This run uses the IHP SG13G2 PDK with a modified .lib file. The gates' delay, capacitance and power values were changed, so the results differ from those of the original IHP SG13G2. The other PDK files (.lef, .gds, wire RC) are unchanged.

**config.mk**
```make
export PLATFORM = ihp-sg13g2
export DESIGN_NAME = servo_bank
export DESIGN_NICKNAME = d
export VERILOG_FILES = /design/src/rtl/servo_bank.sv
export SDC_FILE = /design/constraint.sdc
export NUM_CORES = 1
export LEC_CHECK = 0
export ABC_AREA = 0
export ABC_CLOCK_PERIOD_IN_PS = 1150
export BUFFER_PORTS_ARGS = -buffer_cell sg13g2_buf_4
export CORE_MARGIN = 17
export CORE_UTILIZATION = 53
export CTS_CLUSTER_DIAMETER = 30
export DETAILED_ROUTE_END_ITERATION = 8
export LIB_FILES = /design/modified/sg13g2_stdcell_typ_1p20V_25C.lib
export PLACE_DENSITY_LB_ADDON = 0.25
export SLEW_MARGIN = 30
export SYNTH_ARGS = -nofsm -noshare
export SYNTH_HDL_FRONTEND = slang
export SYNTH_SLANG_ARGS = --single-unit
```
**constraint.sdc**
```tcl
create_clock -name clk -period 1.15 [get_ports clk]
set_input_delay 0.0575 -clock clk [delete_from_list [all_inputs] [get_ports clk]]
set_output_delay 0.0575 -clock clk [all_outputs]
set_load 0.01 [all_outputs]
```
**src/rtl/servo_bank.sv**
```systemverilog
// Multi-channel servo PWM sequencer: each channel plays a (pulse width, frame count)
// command against one shared free-running frame timer, optionally one channel at a time.
module servo_bank #(
    parameter int NCH         = 2,
    parameter int FRAME_TICKS = 1000000,
    parameter int PW_W        = 17,
    parameter int HOLD_W      = 10,
    parameter bit EXCLUSIVE   = 1'b1
) (
    input  logic                   clk,
    input  logic                   reset,
    input  logic [NCH-1:0]         cmd_valid,
    input  logic [NCH*PW_W-1:0]    cmd_pw,
    input  logic [NCH*HOLD_W-1:0]  cmd_frames,
    output logic [NCH-1:0]         cmd_accept,
    output logic [NCH-1:0]         cmd_reject,
    output logic [NCH-1:0]         busy,
    output logic [NCH-1:0]         done,
    output logic [NCH-1:0]         pwm
);

    localparam int CNT_W = (FRAME_TICKS > 1) ? $clog2(FRAME_TICKS) : 1;
    // Comparisons run one bit wider than either operand so pw and the frame length never truncate.
    localparam int CMP_W = ((PW_W > CNT_W) ? PW_W : CNT_W) + 1;
    localparam logic [CNT_W-1:0] CNT_MAX = CNT_W'(FRAME_TICKS - 1);
    localparam logic [CMP_W-1:0] FT_CMP  = CMP_W'(FRAME_TICKS);

    typedef enum logic [1:0] {
        ST_IDLE,
        ST_PENDING,
        ST_RUN
    } state_t;

    state_t            state_q  [NCH];
    state_t            state_d  [NCH];
    logic [PW_W-1:0]   pw_q     [NCH];
    logic [PW_W-1:0]   pw_d     [NCH];
    logic [HOLD_W-1:0] frames_q [NCH];
    logic [HOLD_W-1:0] frames_d [NCH];
    logic [HOLD_W-1:0] rem_q    [NCH];
    logic [HOLD_W-1:0] rem_d    [NCH];

    logic [CNT_W-1:0]  cnt_q, cnt_d;
    logic [NCH-1:0]    accept_q, accept_d;
    logic [NCH-1:0]    reject_q, reject_d;
    logic [NCH-1:0]    done_q, done_d;
    logic [NCH-1:0]    pwm_q, pwm_d;
    logic [NCH-1:0]    busy_now;
    logic [NCH-1:0]    cmd_ok;
    logic              any_busy;

    always_comb begin
        cnt_d = (cnt_q == CNT_MAX) ? '0 : cnt_q + CNT_W'(1);
    end

    always_comb begin
        any_busy = 1'b0;
        for (int i = 0; i < NCH; i++) begin
            busy_now[i] = (state_q[i] != ST_IDLE);
            any_busy    = any_busy | busy_now[i];
        end
    end

    always_comb begin
        logic [PW_W-1:0]   pw_in;
        logic [HOLD_W-1:0] fr_in;
        logic              take;
        logic              lower_req;
        logic              pulse_on;

        pw_in     = '0;
        fr_in     = '0;
        take      = 1'b0;
        lower_req = 1'b0;
        pulse_on  = 1'b0;
        accept_d  = '0;
        reject_d  = '0;
        done_d    = '0;
        pwm_d     = '0;
        cmd_ok    = '0;
        for (int i = 0; i < NCH; i++) begin
            state_d[i]  = state_q[i];
            pw_d[i]     = pw_q[i];
            frames_d[i] = frames_q[i];
            rem_d[i]    = rem_q[i];
        end

        for (int i = 0; i < NCH; i++) begin
            pw_in     = cmd_pw[i*PW_W +: PW_W];
            fr_in     = cmd_frames[i*HOLD_W +: HOLD_W];
            cmd_ok[i] = (fr_in != '0) && (CMP_W'(pw_in) < FT_CMP) && (state_q[i] == ST_IDLE);
            // Lower index wins when several idle channels ask in the same cycle.
            take      = cmd_valid[i] && cmd_ok[i] &&
                        (!EXCLUSIVE || (!any_busy && !lower_req));
            lower_req = lower_req | (cmd_valid[i] & cmd_ok[i]);
            accept_d[i] = take;
            reject_d[i] = cmd_valid[i] && !take;
            pulse_on    = CMP_W'(cnt_q) < CMP_W'(pw_q[i]);

            case (state_q[i])
                ST_IDLE: begin
                    if (take) begin
                        state_d[i]  = ST_PENDING;
                        pw_d[i]     = pw_in;
                        frames_d[i] = fr_in;
                    end
                end
                ST_PENDING: begin
                    // The counter==0 cycle already drives the first high bit of the frame.
                    if (cnt_q == '0) begin
                        state_d[i] = ST_RUN;
                        rem_d[i]   = frames_q[i];
                        pwm_d[i]   = pulse_on;
                    end
                end
                ST_RUN: begin
                    pwm_d[i] = pulse_on;
                    if (cnt_q == CNT_MAX) begin
                        rem_d[i] = rem_q[i] - HOLD_W'(1);
                        if (rem_q[i] == HOLD_W'(1)) begin
                            state_d[i] = ST_IDLE;
                            done_d[i]  = 1'b1;
                        end
                    end
                end
                default: begin
                    state_d[i] = ST_IDLE;
                end
            endcase
        end
    end

    always_ff @(posedge clk) begin
        if (reset) begin
            cnt_q    <= '0;
            accept_q <= '0;
            reject_q <= '0;
            done_q   <= '0;
            pwm_q    <= '0;
            for (int i = 0; i < NCH; i++) begin
                state_q[i] <= ST_IDLE;
            end
        end else begin
            cnt_q    <= cnt_d;
            accept_q <= accept_d;
            reject_q <= reject_d;
            done_q   <= done_d;
            pwm_q    <= pwm_d;
            for (int i = 0; i < NCH; i++) begin
                state_q[i] <= state_d[i];
            end
        end
    end

    // Command payload registers are only meaningful while the channel state says so.
    always_ff @(posedge clk) begin
        for (int i = 0; i < NCH; i++) begin
            pw_q[i]     <= pw_d[i];
            frames_q[i] <= frames_d[i];
            rem_q[i]    <= rem_d[i];
        end
    end

    assign cmd_accept = accept_q;
    assign cmd_reject = reject_q;
    assign busy       = busy_now;
    assign done       = done_q;
    assign pwm        = pwm_q;

endmodule

```
**ihp-sg13g2_excerpts/config.mk**
```make
# Excerpt of ihp-sg13g2/config.mk
# The design's config.mk overrides what is set with ?=.
export DONT_USE_CELLS += \
sg13g2_lgcp_1 \
sg13g2_sighold \
sg13g2_slgcp_1 \
sg13g2_dfrbp_2
export CORE_MARGIN ?= 17.5
export PLACE_DENSITY ?= 0.65
export MIN_ROUTING_LAYER    ?= Metal2
export MAX_ROUTING_LAYER    ?= Metal5
```
**ihp-sg13g2_excerpts/tech.lef**
```lef
# Excerpt of ihp-sg13g2/lef/sg13g2_tech.lef
LAYER Metal1
  TYPE ROUTING ;
  DIRECTION HORIZONTAL ;
  PITCH 0.42 ;
  WIDTH 0.16 ;
END Metal1
LAYER Metal2
  TYPE ROUTING ;
  DIRECTION VERTICAL ;
  PITCH 0.48 ;
  WIDTH 0.20 ;
END Metal2
LAYER Metal3
  TYPE ROUTING ;
  DIRECTION HORIZONTAL ;
  PITCH 0.42 ;
  WIDTH 0.20 ;
END Metal3
LAYER Metal4
  TYPE ROUTING ;
  DIRECTION VERTICAL ;
  PITCH 0.48 ;
  WIDTH 0.20 ;
END Metal4
LAYER Metal5
  TYPE ROUTING ;
  DIRECTION HORIZONTAL ;
  PITCH 0.42 ;
  WIDTH 0.20 ;
END Metal5
# Excerpt of ihp-sg13g2/lef/sg13g2_stdcell.lef
SITE CoreSite
  CLASS CORE ;
  SIZE 0.48 BY 3.78 ;
END CoreSite
```
**ihp-sg13g2_excerpts/setRC.tcl**
```tcl
# Excerpt of ihp-sg13g2/setRC.tcl
# kohm/um and pF/um, for estimates until the routed wires are extracted.
set_layer_rc -layer Metal2 -resistance 2.53519E-03 -capacitance 1.69121E-04
set_layer_rc -layer Metal3 -resistance 1.54329E-03 -capacitance 1.82832E-04
set_layer_rc -layer Metal4 -resistance 6.31424E-04 -capacitance 1.66454E-04
set_layer_rc -layer Metal5 -resistance 6.84051E-04 -capacitance 8.57431E-05
set_wire_rc -signal -resistance 2.07259E-03 -capacitance 1.73072E-04
set_wire_rc -clock -resistance 2.48603E-03 -capacitance 1.44812E-04
```
**ihp-sg13g2_excerpts/modified/cells.lib**
```liberty
/* modified .lib (not the original values) */
/* An excerpt, not the whole library; the values are the modified ones that the flow read. It holds,
   for a selection of cell families, the type with the most total area after synthesis. It also
   covers part of the worst setup path after synthesis. Delay tables are given for some arcs of that
   path, cut to the rows and columns near its slews and loads. Where several tables fit an arc's
   edges, the slowest sets its delay; tables that set no delay on this path are left out. Further
   tables are examples, with their first few index points only. Everything else is left out. */
/* /design/modified/sg13g2_stdcell_typ_1p20V_25C.lib (modified) */
library (sg13g2_stdcell_typ_1p20V_25C) {
  delay_model : table_lookup;
  capacitive_load_unit (1,pf);
  leakage_power_unit : "1pW";
  time_unit : "1ns";
  voltage_unit : "1V";
  nom_voltage : 1.2;
  power_lut_template (POWER_7x7ds1) {
    variable_1 : input_transition_time;
    variable_2 : total_output_net_capacitance;
  }
  lu_table_template (TIMING_DELAY_7x7ds1) {
    variable_1 : input_net_transition;
    variable_2 : total_output_net_capacitance;
  }
  power_lut_template (passive_POWER_7x1ds1) {
    variable_1 : input_transition_time;
  }
  cell (sg13g2_a21oi_1) {
    area : 9.072;
    cell_leakage_power : 124.78;
    pin (Y) {
      direction : "output";
      function : "!((A1*A2)+B1)";
      max_capacitance : 0.3;
    }
    pin (A1) {
      direction : "input";
      capacitance : 0.00265225;
    }
    pin (A2) {
      direction : "input";
      capacitance : 0.00268355;
    }
    pin (B1) {
      direction : "input";
      capacitance : 0.0025329;
    }
  }
  cell (sg13g2_a22oi_1) {
    area : 10.8486;
    pin (Y) {
      direction : "output";
      function : "!((A1*A2)+(B1*B2))";
      max_capacitance : 0.3;
      timing () {
        related_pin : "B1";
        timing_sense : negative_unate;
        timing_type : combinational;
        when : "(A1 * !A2)";
        cell_rise (TIMING_DELAY_7x7ds1) {
          index_1 ("0.0186, 0.0966");
          index_2 ("0.001, 0.0234");
          values ( \
            "0.0695549, 0.230928", \
            "0.106864, 0.274777" \
          );
        }
      }
    }
    pin (A1) {
      direction : "input";
      capacitance : 0.00273118;
    }
    pin (A2) {
      direction : "input";
      capacitance : 0.00272421;
    }
    pin (B1) {
      direction : "input";
      capacitance : 0.00267333;
    }
    pin (B2) {
      direction : "input";
      capacitance : 0.00265354;
    }
  }
  cell (sg13g2_and2_1) {
    area : 9.072;
    cell_leakage_power : 147.243;
    pin (X) {
      direction : "output";
      function : "(A*B)";
      max_capacitance : 0.3;
      timing () {
        related_pin : "A";
        timing_sense : positive_unate;
        timing_type : combinational;
        cell_rise (TIMING_DELAY_7x7ds1) {
          index_1 ("0.0186, 0.0966");
          index_2 ("0.001, 0.0234, 0.039");
          values ( \
            "0.0590048, 0.120223, 0.159119", \
            "0.0876536, 0.149738, 0.188566" \
          );
        }
      }
    }
    pin (A) {
      direction : "input";
      capacitance : 0.00239001;
    }
    pin (B) {
      direction : "input";
      capacitance : 0.00238395;
    }
  }
  cell (sg13g2_buf_8) {
    area : 23.5872;
    cell_leakage_power : 561.079;
    pin (X) {
      direction : "output";
      function : "A";
      max_capacitance : 2.4;
      timing () {
        related_pin : "A";
        timing_sense : positive_unate;
        timing_type : combinational;
        cell_rise (TIMING_DELAY_7x7ds1) {
          index_1 ("0.0186, 0.0966, 0.174");
          index_2 ("0.001, 0.1872");
          values ( \
            "0.0575465, 0.132572", \
            "0.0964889, 0.172726", \
            "0.121824, 0.200084" \
          );
        }
      }
    }
    pin (A) {
      direction : "input";
      capacitance : 0.00625302;
    }
  }
  cell (sg13g2_dfrbpq_1) {
    area : 48.9888;
    cell_leakage_power : 617.724;
    pin (Q) {
      direction : "output";
      function : "IQ";
      max_capacitance : 0.3;
      timing () {
        related_pin : "CLK";
        timing_sense : non_unate;
        timing_type : rising_edge;
        cell_fall (TIMING_DELAY_7x7ds1) {
          index_1 ("0.0186, 0.0966, 0.174");
          index_2 ("0.001, 0.0234");
          values ( \
            "0.114171, 0.154747", \
            "0.142002, 0.182671", \
            "0.160711, 0.201359" \
          );
        }
      }
    }
    pin (CLK) {
      direction : "input";
      capacitance : 0.00216035;
      internal_power () {
        rise_power (passive_POWER_7x1ds1) {
          index_1 ("0.0186, 0.0966");
          values ( \
            "0.0134771, 0.0130058" \
          );
        }
      }
    }
    pin (D) {
      direction : "input";
      capacitance : 0.0011073;
    }
    pin (RESET_B) {
      direction : "input";
      capacitance : 0.00396759;
    }
    ff (IQ,IQN) {
      clear : "RESET_B'";
      clocked_on : "CLK";
      next_state : "D";
    }
  }
  cell (sg13g2_inv_1) {
    area : 5.4432;
    cell_leakage_power : 70.5636;
    pin (Y) {
      direction : "output";
      function : "!(A)";
      max_capacitance : 0.3;
      timing () {
        related_pin : "A";
        timing_sense : negative_unate;
        timing_type : combinational;
        cell_rise (TIMING_DELAY_7x7ds1) {
          index_1 ("0.0186, 0.0966");
          index_2 ("0.001, 0.0234, 0.039");
          values ( \
            "0.0166574, 0.0687665, 0.103791", \
            "0.0322651, 0.103177, 0.139597" \
          );
        }
      }
    }
    pin (A) {
      direction : "input";
      capacitance : 0.00243733;
    }
  }
  cell (sg13g2_mux2_1) {
    area : 18.144;
    cell_leakage_power : 187.218;
    pin (X) {
      direction : "output";
      function : "(!S*A0)+(S*A1)";
      max_capacitance : 0.3;
      timing () {
        related_pin : "A0";
        timing_sense : positive_unate;
        timing_type : combinational;
        cell_rise (TIMING_DELAY_7x7ds1) {
          index_1 ("0.0186, 0.0966");
          index_2 ("0.001, 0.0234");
          values ( \
            "0.074652, 0.141382", \
            "0.108209, 0.175254" \
          );
        }
      }
      internal_power () {
        related_pin : "S";
        rise_power (POWER_7x7ds1) {
          index_1 ("0.0186, 0.0966, 0.174");
          index_2 ("0.001, 0.0234");
          values ( \
            "0.0126167, 0.0131457", \
            "0.0124897, 0.012992", \
            "0.0124464, 0.0128502" \
          );
        }
      }
    }
    pin (A0) {
      direction : "input";
      capacitance : 0.00278055;
    }
    pin (A1) {
      direction : "input";
      capacitance : 0.00288461;
    }
    pin (S) {
      direction : "input";
      capacitance : 0.00505031;
    }
  }
  cell (sg13g2_nand2b_1) {
    area : 9.072;
    cell_leakage_power : 165.917;
    pin (Y) {
      direction : "output";
      function : "!(!A_N*B)";
      max_capacitance : 0.3;
    }
    pin (A_N) {
      direction : "input";
      capacitance : 0.00188343;
    }
    pin (B) {
      direction : "input";
      capacitance : 0.00254131;
    }
  }
  cell (sg13g2_nand4_1) {
    area : 10.8864;
    pin (Y) {
      direction : "output";
      function : "!(A*B*C*D)";
      max_capacitance : 0.3;
      timing () {
        related_pin : "B";
        timing_sense : negative_unate;
        timing_type : combinational;
        cell_fall (TIMING_DELAY_7x7ds1) {
          index_1 ("0.0186, 0.0966, 0.174");
          index_2 ("0.001, 0.0234");
          values ( \
            "0.0726477, 0.254182", \
            "0.0990466, 0.28685", \
            "0.117847, 0.317827" \
          );
        }
      }
    }
    pin (A) {
      direction : "input";
      capacitance : 0.00241167;
    }
    pin (B) {
      direction : "input";
      capacitance : 0.00252869;
    }
    pin (C) {
      direction : "input";
      capacitance : 0.00254442;
    }
    pin (D) {
      direction : "input";
      capacitance : 0.00251945;
    }
  }
  cell (sg13g2_nor2_1) {
    area : 7.2576;
    cell_leakage_power : 96.1913;
    pin (Y) {
      direction : "output";
      function : "!(A+B)";
      max_capacitance : 0.3;
    }
    pin (A) {
      direction : "input";
      capacitance : 0.00270621;
    }
    pin (B) {
      direction : "input";
      capacitance : 0.00259796;
    }
  }
  cell (sg13g2_nor4_2) {
    area : 21.7728;
    pin (Y) {
      direction : "output";
      function : "!(A+B+C+D)";
      max_capacitance : 0.6;
      timing () {
        related_pin : "A";
        timing_sense : negative_unate;
        timing_type : combinational;
        cell_rise (TIMING_DELAY_7x7ds1) {
          index_1 ("0.0186, 0.0966");
          index_2 ("0.001, 0.0468");
          values ( \
            "0.0811789, 0.281863", \
            "0.0997618, 0.300848" \
          );
        }
      }
    }
    pin (A) {
      direction : "input";
      capacitance : 0.0051254;
    }
    pin (B) {
      direction : "input";
      capacitance : 0.00508827;
    }
    pin (C) {
      direction : "input";
      capacitance : 0.00504813;
    }
    pin (D) {
      direction : "input";
      capacitance : 0.00492523;
    }
  }
  cell (sg13g2_o21ai_1) {
    area : 9.072;
    cell_leakage_power : 82.316;
    pin (Y) {
      direction : "output";
      function : "!((A1+A2)*B1)";
      max_capacitance : 0.3;
      timing () {
        related_pin : "B1";
        timing_sense : negative_unate;
        timing_type : combinational;
        when : "(!A1 * A2)";
        cell_fall (TIMING_DELAY_7x7ds1) {
          index_1 ("0.0186, 0.0966, 0.174");
          index_2 ("0.001, 0.0234, 0.039");
          values ( \
            "0.024426, 0.100337, 0.151748", \
            "0.041055, 0.131924, 0.184109", \
            "0.0498852, 0.158926, 0.214651" \
          );
        }
      }
      internal_power () {
        related_pin : "B1";
        rise_power (POWER_7x7ds1) {
          index_1 ("0.0186, 0.0966, 0.174");
          index_2 ("0.001, 0.0234, 0.039");
          values ( \
            "0.00288265, 0.00375682, 0.00374384", \
            "0.0026216, 0.00335506, 0.0034214", \
            "0.00287399, 0.00310884, 0.00334094" \
          );
        }
      }
    }
    pin (A1) {
      direction : "input";
      capacitance : 0.00276467;
    }
    pin (A2) {
      direction : "input";
      capacitance : 0.00273929;
    }
    pin (B1) {
      direction : "input";
      capacitance : 0.0026319;
    }
  }
  cell (sg13g2_or2_1) {
    area : 9.072;
    cell_leakage_power : 76.9797;
    pin (X) {
      direction : "output";
      function : "(A+B)";
      max_capacitance : 0.3;
      timing () {
        related_pin : "A";
        timing_sense : positive_unate;
        timing_type : combinational;
        cell_rise (TIMING_DELAY_7x7ds1) {
          index_1 ("0.0186, 0.0966, 0.174");
          index_2 ("0.001, 0.0234, 0.039");
          values ( \
            "0.0462207, 0.10032, 0.135935", \
            "0.0766949, 0.131223, 0.166881", \
            "0.0963475, 0.151588, 0.187213" \
          );
        }
      }
    }
    pin (A) {
      direction : "input";
      capacitance : 0.00204906;
    }
    pin (B) {
      direction : "input";
      capacitance : 0.00190661;
    }
  }
  cell (sg13g2_tiehi) {
    area : 7.2576;
    cell_leakage_power : 41.2269;
    pin (L_HI) {
      direction : "output";
      function : "1";
    }
  }
  cell (sg13g2_xnor2_1) {
    area : 14.5152;
    cell_leakage_power : 126.599;
    pin (Y) {
      direction : "output";
      function : "!(A^B)";
      max_capacitance : 0.3;
      timing () {
        related_pin : "A";
        timing_sense : non_unate;
        timing_type : combinational;
        cell_rise (TIMING_DELAY_7x7ds1) {
          index_1 ("0.0186, 0.0966, 0.174");
          index_2 ("0.001, 0.0234, 0.039");
          values ( \
            "0.0522203, 0.178958, 0.265293", \
            "0.0786603, 0.20984, 0.296524", \
            "0.0950853, 0.236512, 0.323945" \
          );
        }
      }
    }
    pin (A) {
      direction : "input";
      capacitance : 0.00449743;
    }
    pin (B) {
      direction : "input";
      capacitance : 0.00407065;
    }
  }
}
```
# results with the modified .lib
Word level (Yosys, flattened, before mapping)
Memories as Yosys holds them, arrays and structs flattened.
Cells that the tools add are included.
{"block": "op_classes", "mux": 35, "n_addsub": 3, "order_cmp": 2, "eq_ne": 7, "reduce_logical": 23, "bitwise": 7}
{"cell": "$mux W10", "count": 8}
{"cell": "$mux W17", "count": 4}
{"cell": "$lt A20 B17 Y1", "count": 2}
{"cell": "$pmux W10 S2", "count": 2}
{"cell": "$add A20 B1 Y20 const B", "count": 1}
{"cell": "$eq A10 B1 Y1 const B", "count": 2}
{"cell": "$eq A20 B20 Y1 const B", "count": 1}
{"cell": "$logic_not A20 Y1", "count": 1}
{"cell": "$mux W2", "count": 10}
{"cell": "$reduce_bool A10 Y1", "count": 2}
{"cell": "$sub A10 B1 Y10 const B", "count": 2}
{"cell": "$pmux W2 S3", "count": 2}
{"cell": "$logic_and A1 B1 Y1", "count": 9}
{"cell": "$mux W1", "count": 7}
{"cell": "$reduce_or A3 Y1", "count": 2}
{"cell": "$eq A2 B1 Y1 const B", "count": 2}
{"cell": "$eq A2 B2 Y1 const B", "count": 2}
{"cell": "$logic_not A1 Y1", "count": 4}
{"cell": "$logic_not A2 Y1", "count": 2}
{"cell": "$pmux W1 S2", "count": 2}
{"cell": "$reduce_bool A2 Y1", "count": 2}
{"cell": "$not A1 Y1", "count": 3}
{"cell": "$or A1 B1 Y1", "count": 3}
{"cell": "$reduce_or A2 Y1", "count": 1}
{"cell": "$and A1 B1 Y1", "count": 1}
{"block": "totals", "ramBits": 78, "regBits": 28, "wordCells": 87, "out_inout_bits": 10, "input_bits": 58, "mem_count": 4}
{"memory": "pw_q", "depth": 2, "width": 17, "read_ports": 2, "rd_clocked_by_memory_dff": 0, "wr": 2, "line_no": "36", "source": "logic [PW_W-1:0] pw_q [NCH];"}
{"memory": "frames_q", "depth": 2, "width": 10, "read_ports": 2, "rd_clocked_by_memory_dff": 0, "wr": 2, "line_no": "38", "source": "logic [HOLD_W-1:0] frames_q [NCH];"}
{"memory": "rem_q", "depth": 2, "width": 10, "read_ports": 2, "rd_clocked_by_memory_dff": 0, "wr": 2, "line_no": "40", "source": "logic [HOLD_W-1:0] rem_q [NCH];"}
{"memory": "state_q", "depth": 2, "width": 2, "read_ports": 2, "rd_clocked_by_memory_dff": 0, "wr": 2, "line_no": "34", "source": "state_t state_q [NCH];"}

Longest topological paths before layout
{"block": "depth", "depth_word": 9, "mapped_depth": 9, "depth_no_buf": 6}

Least setup slack after synthesis
No wires, ideal clock.
{"block": "synth_path", "path_type": "reg-to-reg", "start": "register cnt_q[6]", "end": "memory rem_q[0][4]", "period_less_slack_ns": 1.097, "path_stages_with_launch": 9, "n_path_buf": 2, "t_arrival_ns": 1.001, "slack_ns": 0.053, "required_ns": 1.054, "cell_sequence": "dfrbpq_1 buf_16 nor4_2 nand4_1 nor4_2 a21o_2 buf_8 o21ai_1 a22oi_1"}
{"element": "start, declared", "line_no": "43", "source": "logic [CNT_W-1:0] cnt_q, cnt_d;"}
{"element": "start signal, assigned", "line_no": "144", "source": "cnt_q <= cnt_d;"}
{"element": "end, declared", "line_no": "40"}

Cells and area after synthesis, for the excerpt's cell types
{"cell_type": "dfrbpq_1", "count": 106, "area_um2": 5192.8}
{"cell_type": "mux2_1", "count": 55, "area_um2": 997.9}
{"cell_type": "o21ai_1", "count": 53, "area_um2": 480.8}
{"cell_type": "nor2_1", "count": 42, "area_um2": 304.8}
{"cell_type": "buf_8", "count": 12, "area_um2": 283.0}
{"cell_type": "xnor2_1", "count": 16, "area_um2": 232.2}
{"cell_type": "nand2b_1", "count": 23, "area_um2": 208.7}
{"cell_type": "a21oi_1", "count": 22, "area_um2": 199.6}
{"cell_type": "inv_1", "count": 25, "area_um2": 136.1}
{"cell_type": "nand4_1", "count": 11, "area_um2": 119.8}
{"cell_type": "a22oi_1", "count": 11, "area_um2": 119.3}
{"cell_type": "nor4_2", "count": 5, "area_um2": 108.9}
{"cell_type": "and2_1", "count": 11, "area_um2": 99.8}
{"cell_type": "or2_1", "count": 9, "area_um2": 81.6}
{"cell_type": "tiehi", "count": 1, "area_um2": 7.3}
{"cell_type": "other types (21)", "count": 183, "area_um2": 1925.1}
{"cell_type": "all cells", "count": 585, "area_um2": 10497.7}

Worst setup path after synthesis, arc by arc
No wires, ideal clock.
{"block": "synth_launch", "path_type": "reg-to-reg", "launch_clock_arrival_ns": 0.0000}
{"cell_type": "dfrbpq_1", "arc": "CLK to Q", "edge_in_out": "rise to fall", "input_transition_ns": 0.0000, "load_cap_pF": 0.0122, "arc_delay_ns": 0.1279}
{"cell_type": "buf_16", "arc": "A to X", "edge_in_out": "fall to fall", "input_transition_ns": 0.0346, "load_cap_pF": 0.0224, "arc_delay_ns": 0.0768}
{"cell_type": "nor4_2", "arc": "A to Y", "edge_in_out": "fall to rise", "input_transition_ns": 0.0214, "load_cap_pF": 0.0050, "arc_delay_ns": 0.0996}
{"cell_type": "nand4_1", "arc": "B to Y", "edge_in_out": "rise to fall", "input_transition_ns": 0.0767, "load_cap_pF": 0.0114, "arc_delay_ns": 0.1785}
{"cell_type": "nor4_2", "arc": "D to Y", "edge_in_out": "fall to rise", "input_transition_ns": 0.1669, "load_cap_pF": 0.0208, "arc_delay_ns": 0.1657}
{"cell_type": "a21o_2", "arc": "B1 to X", "edge_in_out": "rise to rise", "input_transition_ns": 0.1780, "load_cap_pF": 0.0090, "arc_delay_ns": 0.1594}
{"cell_type": "buf_8", "arc": "A to X", "edge_in_out": "rise to rise", "input_transition_ns": 0.0476, "load_cap_pF": 0.0270, "arc_delay_ns": 0.0826}
{"cell_type": "o21ai_1", "arc": "B1 to Y", "edge_in_out": "rise to fall", "input_transition_ns": 0.0290, "load_cap_pF": 0.0026, "arc_delay_ns": 0.0320}
{"cell_type": "a22oi_1", "arc": "B1 to Y", "edge_in_out": "fall to rise", "input_transition_ns": 0.0363, "load_cap_pF": 0.0011, "arc_delay_ns": 0.0787}
{"block": "synth_capture", "t_arrival_ns": 1.0012, "required_ns": 1.0537, "slack_ns": 0.0525}

# results with the modified .lib
==> qor.csv <==
metric;value;unit
p_switching;2.05;mW
cp_max_fo;8;
drv_cap;0;
swShare;14.9;%
core_area;19100;um2
violations;fanout limit, setup timing;
drive_gt1_share;14.8;%
drc;0;
multi_input_area;4490;um2
min_period;1.15;ns
instances_no_fill;865;
ys_seq_area_share;49.5;%
synth_warnings;1;
synth.distinct_cells;36;
vias;4822;
drv_slew;0;
start_util;55.0;%
crit_slowest_cell;a21o_2;
max_freq;867;MHz
min_period_over_period;100;%
drt_first_pass_iters;4;
grt_overflow;0;
grt_pass1_wl;31800;um
total_power;13.8;mW
vias_per_cell;5.57;
pwr-share-comb;15.8;%
drv_fanout;1;
end_kind;register;
metal4_usage;0.340;%
clk_pin_slew;0.03;ns
htree_levels;4;
syn-cell-area;10500;um2
worst_ep_arrival_time;1.32;ns
tap_cells;0;
grt_setup_unrepaired;yes;
clockPowerShare;25.9;%
grt_pass1_vias;4942;
finalHoldViolations;0;
p_leak;358;nW
die_y;175;um
tightest_slew;0.252;ns
grt_util_metal3;12.7;%
grt_max_degree;17;
top_usage_layer;Metal2;
portBuffers;67;
numCtsBuffers;17;
wl_per_cell;23.1;um
post-dp-hpwl;15200;um
areaGrowthSynthToFinish;32.9;%
rows;36;
power.share.sequential;58.3;%
max_stage_delay;0.21;ns
outcome;complete, but fails checks;
setup_viol;1;
cts_tree;done;
path_cells;and3_1 > and4_1 > and4_1 > a21o_2 > buf_1 > o21ai_1 > a22oi_1;
path_buf_inv;1;
gp_congestion;0.503;
ios;68;
pre_cts_slack;-0.0716;ns
grtUsageTotal;9.05;%
syn-instance-count;585;
cts_root_buf;buf_8;
critPathKind;register to register;
slew_headroom;89.9;%
antenna_found_initial;0;
start_kind;register;
skew;0.00993;ns
worst_slack;-0.00398;ns
clock_latency;0.27;ns
dieArea;30500;um2
crit_top_cell;and4_1;
critPathRequiredTime;1.32;ns
die_w;175;um
p_int;11.7;mW
final_nets;919;
antennaDiodeCount;0;
synth_area_per_cell;17.9;um2
placed_cells;773;
drt_wl_total;20000;um
nFillCells;805;
cts_buffer_depth;2;
power.density;987;nW/um2
ant_nets;0;
hold_path_class;register to register;
synth_seq_cells;106;
ys.flop_type;dfrbpq_1;
ir_drop;22400;uV
clkSinkCount;106;
drt_iter0_drc;289;
setup_tns;-0.00398;ns
grtUsagemetal2;24.6;%
final-seq-area;5200;um2
crit_family;simple AND/OR/NAND/NOR gates;
-- flip-flops by register name, indices dropped and copies added, names as in the netlist --
register / cells
pw_q: 34
cnt_q: 20
rem_q: 20
cmd_accept: 2
pwm: 2
state_q: 4
frames_q: 20
cmd_reject: 2
done: 2
-- final timing paths --
| kind | from | endpoint | slack [ns] | cells after the start |
|---|---|---|---|---|
| max | cnt_q[16] | rem_q[0][4] | -0.004 | 7 |
| min | rem_q[0][9] | rem_q[0][9] | 0.22 | 2 |
| max reg2reg | cnt_q[16] | rem_q[0][4] | -0.004 | 7 |
| min reg2reg | rem_q[0][9] | rem_q[0][9] | 0.22 | 2 |
-- layer usage --
metal	vias up	routed length (um)
Metal1	2552	-
Metal2	2129	11000
Metal3	139	8070
Metal4	2	960
Metal5	-	5
-- stage by stage --
step / cell area [um2] / util (%) / hold WS, ns
6_report: 14000 / 73.2 / 0.218
5_1_grt: 14000 / 73.2 / 0.225
4_1_cts: 13800 / 72.2 / 0.210
3_5_place_dp: 12000 / 63.1 / 0.210
3_3_place_gp: 12000 / 63.1 / 0.203
2_1_floorplan: 11300 / - / 0.170
-- cell type report --
type / count / area share, %
Tie cell: 106 / 5.51
Clock inverter: 6 / 0.234
Multi-Input combinational cell: 404 / 32.2
Timing Repair Buffer: 201 / 18.5
Sequential cell: 106 / 37.3
Clock buffer: 17 / 5.37
Inverter: 25 / 0.975
-- power by group through the flow --
| stage | registers (mW) | clock network [mW] | logic, mW |
|---|---|---|---|
| floorplan | 7.86 | 0 | 1.60 |
| global placement | 8.04 | 0 | 1.86 |
| detailed placement | 8.09 | 0 | 1.95 |
| CTS | 8.04 | 3.63 | 2.12 |
| global route | 8.13 | 3.77 | 2.37 |
| finish | 8.03 | 3.57 | 2.18 |
-- cell usage in the layout, fill, tap and decap left out, types with 30 or more instances in the layout --
cell type | netlist | routed
tiehi | 1 | 106
nor2_1 | 42 | 41
inv_1 | 25 | 31
dfrbpq_1 | 106 | 103
buf_4 | 8 | 70
o21ai_1 | 53 | 53
buf_1 | 20 | 55
nor2b_1 | 30 | 30
dlygate4sd3_1 | 0 | 57
mux2_1 | 55 | 55
-- synth_stat cells (12+ instances only) --
cell        n  area [um2]
dfrbpq_1  106        5190
mux2_1     55         998
o21ai_1    53         481
nor2_1     42         305
nor2b_1    30         272
nand2_1    28         203
inv_1      25         136
nand2b_1   23         209
a21oi_1    22         200
buf_1      20         145
nand3_1    20         181
xnor2_1    16         232
nor4_1     14         152
nor3_1     13         118
buf_8      12         283
-- worst register-to-register path, stage delays in order, from the launching register on --
cell and delay [ns]:
dfrbpq_1 0.16, and3_1 0.12, and4_1 0.15, and4_1 0.18
a21o_2 0.21, buf_1 0.10, o21ai_1 0.04, a22oi_1 0.10
-- cells by family (layout without fill, tap and decap cells) --
group	count (synthesis)	in the layout	synth area share, %
simple gates	218	218	19.2
other cells	1	106	0.0691
flops	106	106	49.5
xor+xnor	25	25	3.46
buf+inv	74	249	7.95
compound gates	105	105	10.2
mux	56	56	9.70
-- repair_timing --
action	CTS	global route
hold buffers	57	0
setup buffers	3	9
endpoints found under the setup margin	5	71
hold endpoints to repair	61	0
gates resized for setup	2	23
pin swaps	4	10
gates cloned	0	0
Note: power is estimated with default switching activity, not from simulation.
